--- src/rtl/pic_ack_if.sv ---
// Handshake and status bundle between the CPU-side acknowledge logic and the
// PIC acknowledge/priority controller.
interface pic_ack_if;
  logic [7:0] ir;
  logic       ltim;
  logic [7:0] imr;
  logic [4:0] vector_base;
  logic       aeoi;
  logic       rotate;
  logic       inta;
  logic       eoi;
  logic       seoi;
  logic [2:0] seoi_level;
  logic       int_out;
  logic [7:0] vector;
  logic       vector_valid;
  logic [7:0] irr;
  logic [7:0] isr;

  modport master (
    output ir, ltim, imr, vector_base, aeoi, rotate, inta, eoi, seoi, seoi_level,
    input  int_out, vector, vector_valid, irr, isr
  );

  modport slave (
    input  ir, ltim, imr, vector_base, aeoi, rotate, inta, eoi, seoi, seoi_level,
    output int_out, vector, vector_valid, irr, isr
  );
endinterface

--- src/rtl/pic_ack_controller.sv ---
// PIC interrupt acknowledge and priority controller: IR capture, fully nested
// priority resolution with optional rotation, two-pulse INTA and EOI handling.
module pic_ack_controller #(
  parameter int IR_SYNC_STAGES = 2
) (
  input logic       clk,
  input logic       rst_n,
  pic_ack_if.slave  bus
);

  typedef enum logic [0:0] {IDLE = 1'b0, ACK2 = 1'b1} state_t;

  state_t                            state_q, state_d;
  logic [IR_SYNC_STAGES-1:0][7:0]    sync_q, sync_d;
  logic [7:0]                        prev_q, prev_d;
  logic [7:0]                        irr_q, irr_d;
  logic [7:0]                        isr_q, isr_d;
  logic                              int_out_q, int_out_d;
  logic [7:0]                        vector_q, vector_d;
  logic                              vector_valid_q, vector_valid_d;
  logic [2:0]                        lowest_q, lowest_d;
  logic [2:0]                        latched_q, latched_d;
  logic                              spurious_q, spurious_d;

  logic [7:0] sync_out_s;
  logic [2:0] start_s;
  logic       cand_v_s, isr_v_s, pend_v_s;
  logic [2:0] cand_rank_s, isr_rank_s, pend_lvl_s, isr_lvl_s;
  logic [7:0] isr_set_s, isr_clr_s, irr_clr_s;

  // Rank 0 is the highest priority; returns {found, rank of best set bit}.
  function automatic logic [3:0] prio_scan(input logic [7:0] req, input logic [2:0] start);
    logic [7:0] rot;
    logic [2:0] rank;
    logic       found;
    rot   = (req >> start) | (req << (4'd8 - {1'b0, start}));
    rank  = 3'd0;
    found = 1'b0;
    for (int i = 7; i >= 0; i--) begin
      if (rot[i]) begin
        rank  = 3'(i);
        found = 1'b1;
      end
    end
    return {found, rank};
  endfunction

  function automatic logic [7:0] onehot(input logic [2:0] lvl);
    return 8'd1 << lvl;
  endfunction

  // Priority resolution against the in-service register.
  always_comb begin
    sync_out_s               = sync_q[IR_SYNC_STAGES-1];
    start_s                  = lowest_q + 3'd1;
    {cand_v_s, cand_rank_s}  = prio_scan(irr_q & ~bus.imr, start_s);
    {isr_v_s, isr_rank_s}    = prio_scan(isr_q, start_s);
    pend_v_s                 = cand_v_s && (!isr_v_s || (cand_rank_s < isr_rank_s));
    pend_lvl_s               = cand_rank_s + start_s;
    isr_lvl_s                = isr_rank_s + start_s;
  end

  // Next-state: synchronizers, INTA FSM, EOI handling, register updates.
  always_comb begin
    sync_d         = sync_q;
    prev_d         = sync_out_s;
    state_d        = state_q;
    int_out_d      = 1'b0;
    vector_d       = vector_q;
    vector_valid_d = 1'b0;
    lowest_d       = lowest_q;
    latched_d      = latched_q;
    spurious_d     = spurious_q;
    isr_set_s      = 8'h00;
    isr_clr_s      = 8'h00;
    irr_clr_s      = 8'h00;

    sync_d[0] = bus.ir;
    for (int k = 1; k < IR_SYNC_STAGES; k++) begin
      sync_d[k] = sync_q[k-1];
    end

    case (state_q)
      IDLE: begin
        int_out_d = pend_v_s;
        if (bus.inta) begin
          state_d   = ACK2;
          int_out_d = 1'b0;
          if (pend_v_s) begin
            latched_d  = pend_lvl_s;
            spurious_d = 1'b0;
            isr_set_s  = onehot(pend_lvl_s);
            irr_clr_s  = bus.ltim ? 8'h00 : onehot(pend_lvl_s);
          end else begin
            latched_d  = 3'd7;
            spurious_d = 1'b1;
          end
        end else begin
          state_d = IDLE;
        end
      end
      ACK2: begin
        if (bus.inta) begin
          state_d        = IDLE;
          vector_d       = {bus.vector_base, latched_q};
          vector_valid_d = 1'b1;
          if (bus.aeoi && !spurious_q) begin
            isr_clr_s = onehot(latched_q);
            lowest_d  = bus.rotate ? latched_q : lowest_q;
          end else begin
            lowest_d  = lowest_q;
          end
        end else begin
          state_d = ACK2;
        end
      end
      default: begin
        state_d = IDLE;
      end
    endcase

    // Explicit EOI takes precedence over an automatic one for rotation.
    if (bus.seoi) begin
      isr_clr_s = isr_clr_s | onehot(bus.seoi_level);
      lowest_d  = bus.rotate ? bus.seoi_level : lowest_d;
    end else if (bus.eoi && isr_v_s) begin
      isr_clr_s = isr_clr_s | onehot(isr_lvl_s);
      lowest_d  = bus.rotate ? isr_lvl_s : lowest_d;
    end else begin
      isr_clr_s = isr_clr_s;
    end

    isr_d = (isr_q & ~isr_clr_s) | isr_set_s;
    irr_d = bus.ltim ? sync_out_s : ((irr_q & ~irr_clr_s) | (sync_out_s & ~prev_q));
  end

  // State register.
  always_ff @(posedge clk or negedge rst_n) begin
    if (!rst_n) begin
      state_q        <= IDLE;
      sync_q         <= {IR_SYNC_STAGES{8'h00}};
      prev_q         <= 8'h00;
      irr_q          <= 8'h00;
      isr_q          <= 8'h00;
      int_out_q      <= 1'b0;
      vector_q       <= 8'h00;
      vector_valid_q <= 1'b0;
      lowest_q       <= 3'd7;
      latched_q      <= 3'd0;
      spurious_q     <= 1'b0;
    end else begin
      state_q        <= state_d;
      sync_q         <= sync_d;
      prev_q         <= prev_d;
      irr_q          <= irr_d;
      isr_q          <= isr_d;
      int_out_q      <= int_out_d;
      vector_q       <= vector_d;
      vector_valid_q <= vector_valid_d;
      lowest_q       <= lowest_d;
      latched_q      <= latched_d;
      spurious_q     <= spurious_d;
    end
  end

  assign bus.int_out      = int_out_q;
  assign bus.vector       = vector_q;
  assign bus.vector_valid = vector_valid_q;
  assign bus.irr          = irr_q;
  assign bus.isr          = isr_q;

endmodule

--- src/flat_wrapper.sv ---
// flat-port wrapper written by rule: the top's interface ports become plain ports
module pic_ack_controller_flat 
#(
  parameter int IR_SYNC_STAGES = 2
)
  (clk, rst_n, bus_ir, bus_ltim, bus_imr, bus_vector_base, bus_aeoi, bus_rotate, bus_inta, bus_eoi, bus_seoi, bus_seoi_level, bus_int_out, bus_vector, bus_vector_valid, bus_irr, bus_isr);
  pic_ack_if bus_i ();
  input logic clk;
  input logic rst_n;
  input wire logic [$bits(bus_i.ir)-1:0] bus_ir;
  input wire logic [$bits(bus_i.ltim)-1:0] bus_ltim;
  input wire logic [$bits(bus_i.imr)-1:0] bus_imr;
  input wire logic [$bits(bus_i.vector_base)-1:0] bus_vector_base;
  input wire logic [$bits(bus_i.aeoi)-1:0] bus_aeoi;
  input wire logic [$bits(bus_i.rotate)-1:0] bus_rotate;
  input wire logic [$bits(bus_i.inta)-1:0] bus_inta;
  input wire logic [$bits(bus_i.eoi)-1:0] bus_eoi;
  input wire logic [$bits(bus_i.seoi)-1:0] bus_seoi;
  input wire logic [$bits(bus_i.seoi_level)-1:0] bus_seoi_level;
  output wire logic [$bits(bus_i.int_out)-1:0] bus_int_out;
  output wire logic [$bits(bus_i.vector)-1:0] bus_vector;
  output wire logic [$bits(bus_i.vector_valid)-1:0] bus_vector_valid;
  output wire logic [$bits(bus_i.irr)-1:0] bus_irr;
  output wire logic [$bits(bus_i.isr)-1:0] bus_isr;
  assign bus_i.ir = bus_ir;
  assign bus_i.ltim = bus_ltim;
  assign bus_i.imr = bus_imr;
  assign bus_i.vector_base = bus_vector_base;
  assign bus_i.aeoi = bus_aeoi;
  assign bus_i.rotate = bus_rotate;
  assign bus_i.inta = bus_inta;
  assign bus_i.eoi = bus_eoi;
  assign bus_i.seoi = bus_seoi;
  assign bus_i.seoi_level = bus_seoi_level;
  assign bus_int_out = bus_i.int_out;
  assign bus_vector = bus_i.vector;
  assign bus_vector_valid = bus_i.vector_valid;
  assign bus_irr = bus_i.irr;
  assign bus_isr = bus_i.isr;
  pic_ack_controller #(.IR_SYNC_STAGES(IR_SYNC_STAGES)) u_core (.clk(clk), .rst_n(rst_n), .bus(bus_i));
endmodule
--- config.mk ---
export PLATFORM = ihp-sg13g2
export DESIGN_NAME = pic_ack_controller_flat
export DESIGN_NICKNAME = d
export VERILOG_FILES = /design/src/rtl/pic_ack_if.sv /design/src/rtl/pic_ack_controller.sv /design/src/flat_wrapper.sv
export SDC_FILE = /design/constraint.sdc
export NUM_CORES = 1
export LEC_CHECK = 0
export ABC_AREA = 1
export BUFFER_PORTS_ARGS = -buffer_cell sg13g2_buf_2
export CORE_MARGIN = 22
export CORE_UTILIZATION = 45
export CTS_CLUSTER_SIZE = 6
export DETAILED_ROUTE_END_ITERATION = 6
export HOLD_SLACK_MARGIN = 0.02
export PLACE_DENSITY = 0.68
export SKIP_CTS_REPAIR_TIMING = 1
export SYNTH_ARGS = -nofsm -noshare
export SYNTH_HDL_FRONTEND = slang
export SYNTH_SLANG_ARGS = --single-unit
--- constraint.sdc ---
create_clock -name clk -period 1.7 [get_ports clk]
set_input_delay 0.34 -clock clk [delete_from_list [all_inputs] [get_ports clk]]
set_output_delay 0.34 -clock clk [all_outputs]
set_load 0.05 [all_outputs]
After elaboration in Yosys (flattened, before gate mapping)
Cells that the tools add are included.

Flip-flop bits (word level): 58. Bits of input ports: 32. Output and inout bits: 26. Logic and storage cells: 109.

Add/sub/neg operators: 4. $lt $le $gt $ge: 1. Shift operators: 8. Mux-type cells: 61. Bitwise operators: 15. Reductions and logical operators: 8.

Operators with widths (number): 8-bit 2-to-1 mux (13); 3-bit 2-to-1 mux (25); 8-bit bitwise OR (6); 8-bit bitwise AND (4); 8-bit NOT (4); 1-bit by 3-bit left shift with 8-bit output (first input constant) (4); 1-bit 2-to-1 mux (22); 8-bit by 4-bit left shift with 8-bit output (2); 8-bit by 3-bit right shift with 8-bit output (2); 3-bit adder (2); 2-bit AND reduction (2); 4-bit by 3-bit subtractor with 4-bit output (first input constant) (1); 3-bit by 1-bit adder with 3-bit output (second input constant) (1); 1-bit logical AND (3); 3-bit less-than comparator (1); 1-bit zero test (2); 1-bit one-hot mux with 2 select lines (1); 1-bit logical OR (1); 1-bit NOT (1).

Depth between registers and ports, before layout
Depth in word-level cells: 22. Gate-level depth with buffers: 22. Gate-level depth less buffers: 21.

Worst setup path before layout
Ideal clock, no wire load.

Kind: register to register. Start: register u_core.lowest_q[0]. End: register u_core.irr_q[7], in the netlist u_core.bus.irr[7]. Setup time: 120 ps. Data arrival time: 1681 ps. Data required time: 1580 ps. Setup slack: -101 ps. Cell stages (with the launch flop): 21. Period minus slack after synthesis: 1801 ps. Cell sequence: dfrbpq_1 buf_16 nor2_2 inv_2 nor2_2 nor2_2 buf_8 nand3_1 nand3_1 nor2_1 nand2_1 nand2_2 nand2_2 xnor2_1 nand3_1 nand2_2 nand2_2 nand2_2 nand3_1 nand2_1 nand2_1.

Longest elaborated chain between the ends: 22. Elaborated cells between the ends (all ways): 54. Those cells by class: add/sub: 3; order compare: 1; shift: 5; mux: 37; bitwise: 5; reduce/logical: 3.

RTL lines: start: declaration (line pic_ack_controller.sv:21) `logic [2:0] lowest_q, lowest_d;`; start signal: assignment (line pic_ack_controller.sv:160) `lowest_q <= lowest_d;`; 3-bit by 1-bit adder with 3-bit output (*) (line pic_ack_controller.sv:55) `start_s = lowest_q + 3'd1;`; 4-bit by 3-bit subtractor with 4-bit output (line pic_ack_controller.sv:36) `rot = (req >> start) | (req << (4'd8 - {1'b0, start}));`; 8-bit by 4-bit left shift with 8-bit output (line pic_ack_controller.sv:36); 8-bit bitwise OR (line pic_ack_controller.sv:36); 3-bit 2-to-1 mux / 1-bit 2-to-1 mux (equally long branches) (8 in series) (line pic_ack_controller.sv:40) `if (rot[i]) begin`; 3-bit adder, or another cell as far along (line pic_ack_controller.sv:59) `pend_lvl_s = cand_rank_s + start_s;`; 1-bit by 3-bit left shift with 8-bit output / 1-bit logical OR (equally long branches) (line pic_ack_controller.sv:49, pic_ack_controller.sv:58); 8-bit 2-to-1 mux / 1-bit logical AND (equally long branches) (line pic_ack_controller.sv:93, pic_ack_controller.sv:58); 8-bit 2-to-1 mux (*) (line pic_ack_controller.sv:89) `if (pend_v_s) begin`; 8-bit 2-to-1 mux (*) (line pic_ack_controller.sv:86) `if (bus.inta) begin`; 8-bit 2-to-1 mux (*) (line pic_ack_controller.sv:83) `case (state_q)`; 8-bit NOT (*) (line pic_ack_controller.sv:134) `irr_d = bus.ltim ? sync_out_s : ((irr_q & ~irr_clr_s) | (sync_out_s & ~prev_q));`; 8-bit bitwise AND (*) (line pic_ack_controller.sv:134); 8-bit bitwise OR (*) (line pic_ack_controller.sv:134); 8-bit 2-to-1 mux (*) (line pic_ack_controller.sv:134); net u_core.irr_d[7] (line pic_ack_controller.sv:16) `logic [7:0] irr_q, irr_d;`; end signal: assignment (line pic_ack_controller.sv:155) `irr_q <= irr_d;`; end: declaration (line pic_ack_controller.sv:16).

The timed path passes the listed nets; every way through them passes the cells marked *. A chain may end at the register's enable or synchronous reset.

Worst setup path in the final report
Start: register u_core.lowest_q[0]. End: register u_core.isr_q[2], in the netlist u_core.bus.isr[2].

Longest elaborated chain between the ends: 20. Elaborated cells between the ends (all ways): 58. Those cells by class: add/sub: 4; order compare: 1; shift: 6; mux: 37; bitwise: 6; reduce/logical: 4.

RTL lines: 3-bit by 1-bit adder with 3-bit output (*) (line pic_ack_controller.sv:55); 4-bit by 3-bit subtractor with 4-bit output (line pic_ack_controller.sv:36); 8-bit by 4-bit left shift with 8-bit output (line pic_ack_controller.sv:36); 8-bit bitwise OR (line pic_ack_controller.sv:36); 3-bit 2-to-1 mux (8 in series) (line pic_ack_controller.sv:40); 3-bit adder (line pic_ack_controller.sv:60) `isr_lvl_s = isr_rank_s + start_s;`; 1-bit by 3-bit left shift with 8-bit output (line pic_ack_controller.sv:49) `return 8'd1 << lvl;`; 8-bit bitwise OR (line pic_ack_controller.sv:127) `isr_clr_s = isr_clr_s | onehot(isr_lvl_s);`; 8-bit 2-to-1 mux (line pic_ack_controller.sv:126) `end else if (bus.eoi && isr_v_s) begin`; 8-bit 2-to-1 mux (line pic_ack_controller.sv:123) `if (bus.seoi) begin`; 8-bit NOT (line pic_ack_controller.sv:133) `isr_d = (isr_q & ~isr_clr_s) | isr_set_s;`; 8-bit bitwise AND (line pic_ack_controller.sv:133); 8-bit bitwise OR (*) (line pic_ack_controller.sv:133); net u_core.isr_d[2] (line pic_ack_controller.sv:17) `logic [7:0] isr_q, isr_d;`; end signal: assignment (line pic_ack_controller.sv:156) `isr_q <= isr_d;`; end: declaration (line pic_ack_controller.sv:17).

Marks and branches as above.

==> results.py <==
metrics = {
    "die": {
        "start_util_pct": 46.3,
        "die_w_um": 168,
        "rows": 32,
        "dieArea_sq_mm": 0.0283,
        "die_h_um": 168,
        "taps": 0,
        "coreArea_sq_mm": 0.0150,
        "pin_count": 58,
    },
    "critical_path": {
        "cp_slowest_cell": "dfrbpq_2",
        "reg2reg_from": "u_core.lowest_q[0]",
        "path_delay_family": "simple AND/OR/NAND/NOR gates",
        "reg2reg_depth": 19,
        "start_kind": "flop",
        "cp.depth": 19,
        "arrival_ns": 2.27,
        "cpPeakStageDelay_ns": 0.22,
        "crit_type": "reg2reg",
        "critPathLaunch": "u_core.lowest_q[0]",
        "cp.required_ns": 1.91,
        "critPathMaxFanout": 6,
        "cp.buffers_inverters": 6,
        "path_cells": "nor2_2 > inv_2 > nor2_2 > nor2_2 > inv_4 > buf_8 > nand2_2 > o21ai_1 > and2_2 > and2_1 > nand2_2 > xnor2_1 > inv_1 > nand3_1 > nand2_2 > buf_1 > nand3_1 > buf_1 > nand2_1",
        "cp-end-kind": "flop",
        "r2r_setup_slack_ns": -0.36,
    },
    "detailed_routing": {
        "ant_nets": 0,
        "wl_per_cell_um": 21.3,
        "vias_per_cell": 5.69,
        "firstDrtPassIters": 4,
        "drc_errors": 0,
        "drt_iter0_drc": 174,
        "wirelength_mm": 16.2,
        "via_count": 4328,
    },
    "status": {
        "status": "finished, violations left",
        "violations": "fanout limit, setup timing",
    },
    "placed_design": {
        "hpwl_mm": 12.8,
        "dp.cells": 713,
        "gp_congestion": 0.527,
        "io_buffers": 57,
    },
    "grt": {
        "grt_pass1_vias": 4129,
        "metal3_usage_pct": 11.7,
        "grt_pass1_wl_mm": 25.0,
        "grt_use_metal2_pct": 19.5,
        "grt.busiest_layer": "Metal2",
        "grt_max_degree": 17,
        "antenna_found_initial": 0,
        "grtUsageTotal_pct": 7.62,
        "grt_overflow": 0,
        "metal4_usage_pct": 0.272,
    },
    "yosys": {
        "ys_warn_count": 1,
        "synthCells": 530,
        "synth_top_area_share_pct": 40.9,
        "yosysTopAreaCell": "dfrbpq_1",
        "synth_cell_types": 30,
        "synth_area_sq_mm": 0.00694,
        "ys_seq_area_share_pct": 40.9,
        "ys_ff_latch": 58,
        "synth_nets": 562,
        "syn_area_per_cell_sq_um": 13.1,
        "synthTopCellsByArea": "dfrbpq_1 41%, nand2_1 14%, nand3_1 10%, inv_1 4.3%, o21ai_1 3.7%",
    },
    "clock_tree": {
        "cts_tree": "done",
        "cts_buffers": 17,
        "cts_sinks": 58,
        "cts.clk_slew.worst_paths_ns": 0.03,
        "clk_path_buf_depth": 2,
        "clk_latency_ns": 0.33,
        "cts_root_buf": "buf_4",
        "htree_num_levels": 4,
    },
    "timing": {
        "finalCritPeriodShare_pct": 121,
        "rsz0062_at_grt": "true",
        "period_minus_slack_ns": 2.06,
        "maxSlewHeadroom_pct": 90.1,
        "drv_slew": 0,
        "fmax_ghz": 0.485,
        "fin_worst_skew_ns": 0.00642,
        "worstMarginPinSlew_ns": 0.249,
        "drv_fanout": 1,
        "hold_viol_final": 0,
        "layout_setup_ws_ns": -0.363,
        "finalSetupViolations": 24,
    },
    "min_path": {
        "whs_path_depth": 1,
        "hold_start": "bus_ir[2]",
        "hold_class": "in2reg",
    },
    "finish": {
        "finalNonFillerCells": 761,
        "antenna_cells": 0,
        "fin_nets": 789,
        "area_growth_pct": 31.6,
        "drive_above_1_share_pct": 21.0,
        "fillers": 822,
    },
    "run": {
        "max_cap_violations": 0,
    },
}
==> state kept, by name (all words and copies together), names as in the netlist <==
register                 cells
u_core.lowest_q              3
u_core.prev_q                8
u_core.state_q               1
u_core.spurious_q            1
u_core.bus.isr               8
u_core.prev_d                8
u_core.bus.vector            8
u_core.latched_q             3
u_core.sync_d                8
u_core.bus.irr               8
u_core.bus.vector_valid      1
u_core.bus.int_out           1
==> cell usage after synthesis <==
cell	instances
a21oi_1	22
a22oi_1	2
and2_1	10
and3_1	4
buf_1	9
buf_16	1
buf_2	1
buf_4	3
buf_8	6
dfrbpq_1	58
inv_1	55
inv_2	2
inv_4	3
mux2_1	5
nand2_1	131
nand2_2	14
nand2b_1	9
nand2b_2	1
nand3_1	77
nand3b_1	1
nand4_1	1
nor2_1	30
nor2_2	6
nor2b_1	11
nor2b_2	1
nor3_1	18
nor4_1	12
o21ai_1	28
xnor2_1	8
xor2_1	1
==> worst reg2reg max path, stage delays in order (launching register included) <==
cell	delay (ns)
dfrbpq_2	0.22
nor2_2	0.12
inv_2	0.06
nor2_2	0.09
nor2_2	0.08
inv_4	0.05
buf_8	0.07
nand2_2	0.05
o21ai_1	0.14
and2_2	0.16
and2_1	0.11
nand2_2	0.06
xnor2_1	0.15
inv_1	0.10
nand3_1	0.12
nand2_2	0.08
buf_1	0.08
nand3_1	0.12
buf_1	0.10
nand2_1	0.03
==> placed cells by master (no fill, tap or decap), drive strengths merged <==
cell / instances
nor2b: 12
nor2: 36
buf: 245
nand2b: 10
a21oi: 22
dfrbpq: 58
inv: 66
nand2: 145
xnor2: 8
nor3: 18
and3: 4
nand3b: 1
xor2: 1
a22oi: 2
o21ai: 28
nand4: 1
nand3: 77
mux2: 5
and2: 10
nor4: 12
==> per-stage QoR <==
step / utilization, % / worst slack, ns / TNS (ns) / instance area (sq um) / hold WS (ns)
after floorplan: - / -0.0944 / -1.18 / 6960 / 0.184
after global placement: 55.5 / -0.334 / -5.52 / 8320 / 0.184
after detailed placement: 55.5 / -0.364 / -6.56 / 8320 / 0.184
after CTS: 58.3 / -0.386 / -7.03 / 8740 / 0.0872
after global routing: 61.0 / -0.564 / -11.23 / 9140 / 0.0666
final: 61.0 / -0.363 / -7.26 / 9140 / 0.101
==> final timing paths <==
| kind | to |
|---|---|
| max | u_core.bus.isr[2] |
| max reg2reg | u_core.bus.isr[2] |
| min in group asynchronous | u_core.sync_d[10] |
| min | u_core.sync_d[10] |
| max in group asynchronous | u_core.lowest_q[0] |
| min reg2reg | u_core.prev_d[3] |
==> area by class of cell <==
| cell class | instances | area (sq um) | area share (%) |
|---|---|---|---|
| flip-flops and latches | 58 | 2850 | 31.2 |
| clock buffers | 17 | 392 | 4.29 |
| repair buffers | 228 | 1960 | 21.4 |
| clock inverters | 6 | 32.7 | 0.357 |
| multi-input cells | 392 | 3560 | 38.9 |
| inverters | 60 | 352 | 3.85 |
==> metal layers <==
layer / wire length (um) / vias to the layer above / share of wire [%]
Metal1: - / 2233 / -
Metal2: 8430 / 1892 / 52
Metal3: 6740 / 196 / 42
Metal4: 996 / 7 / 6.2
Metal5: 18 / - / 0.11
==> kinds of logic after synthesis <==
| kind of cell | after synthesis | share of synthesized area [%] |
|---|---|---|
| flip-flops | 58 | 40.9 |
| AO/OA/AOI/OAI | 52 | 6.85 |
| buffers and inverters | 80 | 9.38 |
| multiplexers | 5 | 1.31 |
| AND/OR/NAND/NOR | 326 | 39.7 |
| XOR/XNOR | 9 | 1.88 |
Power is not shown: default switching activity piles up to over one toggle a cycle in this logic, so the estimate is an artifact.
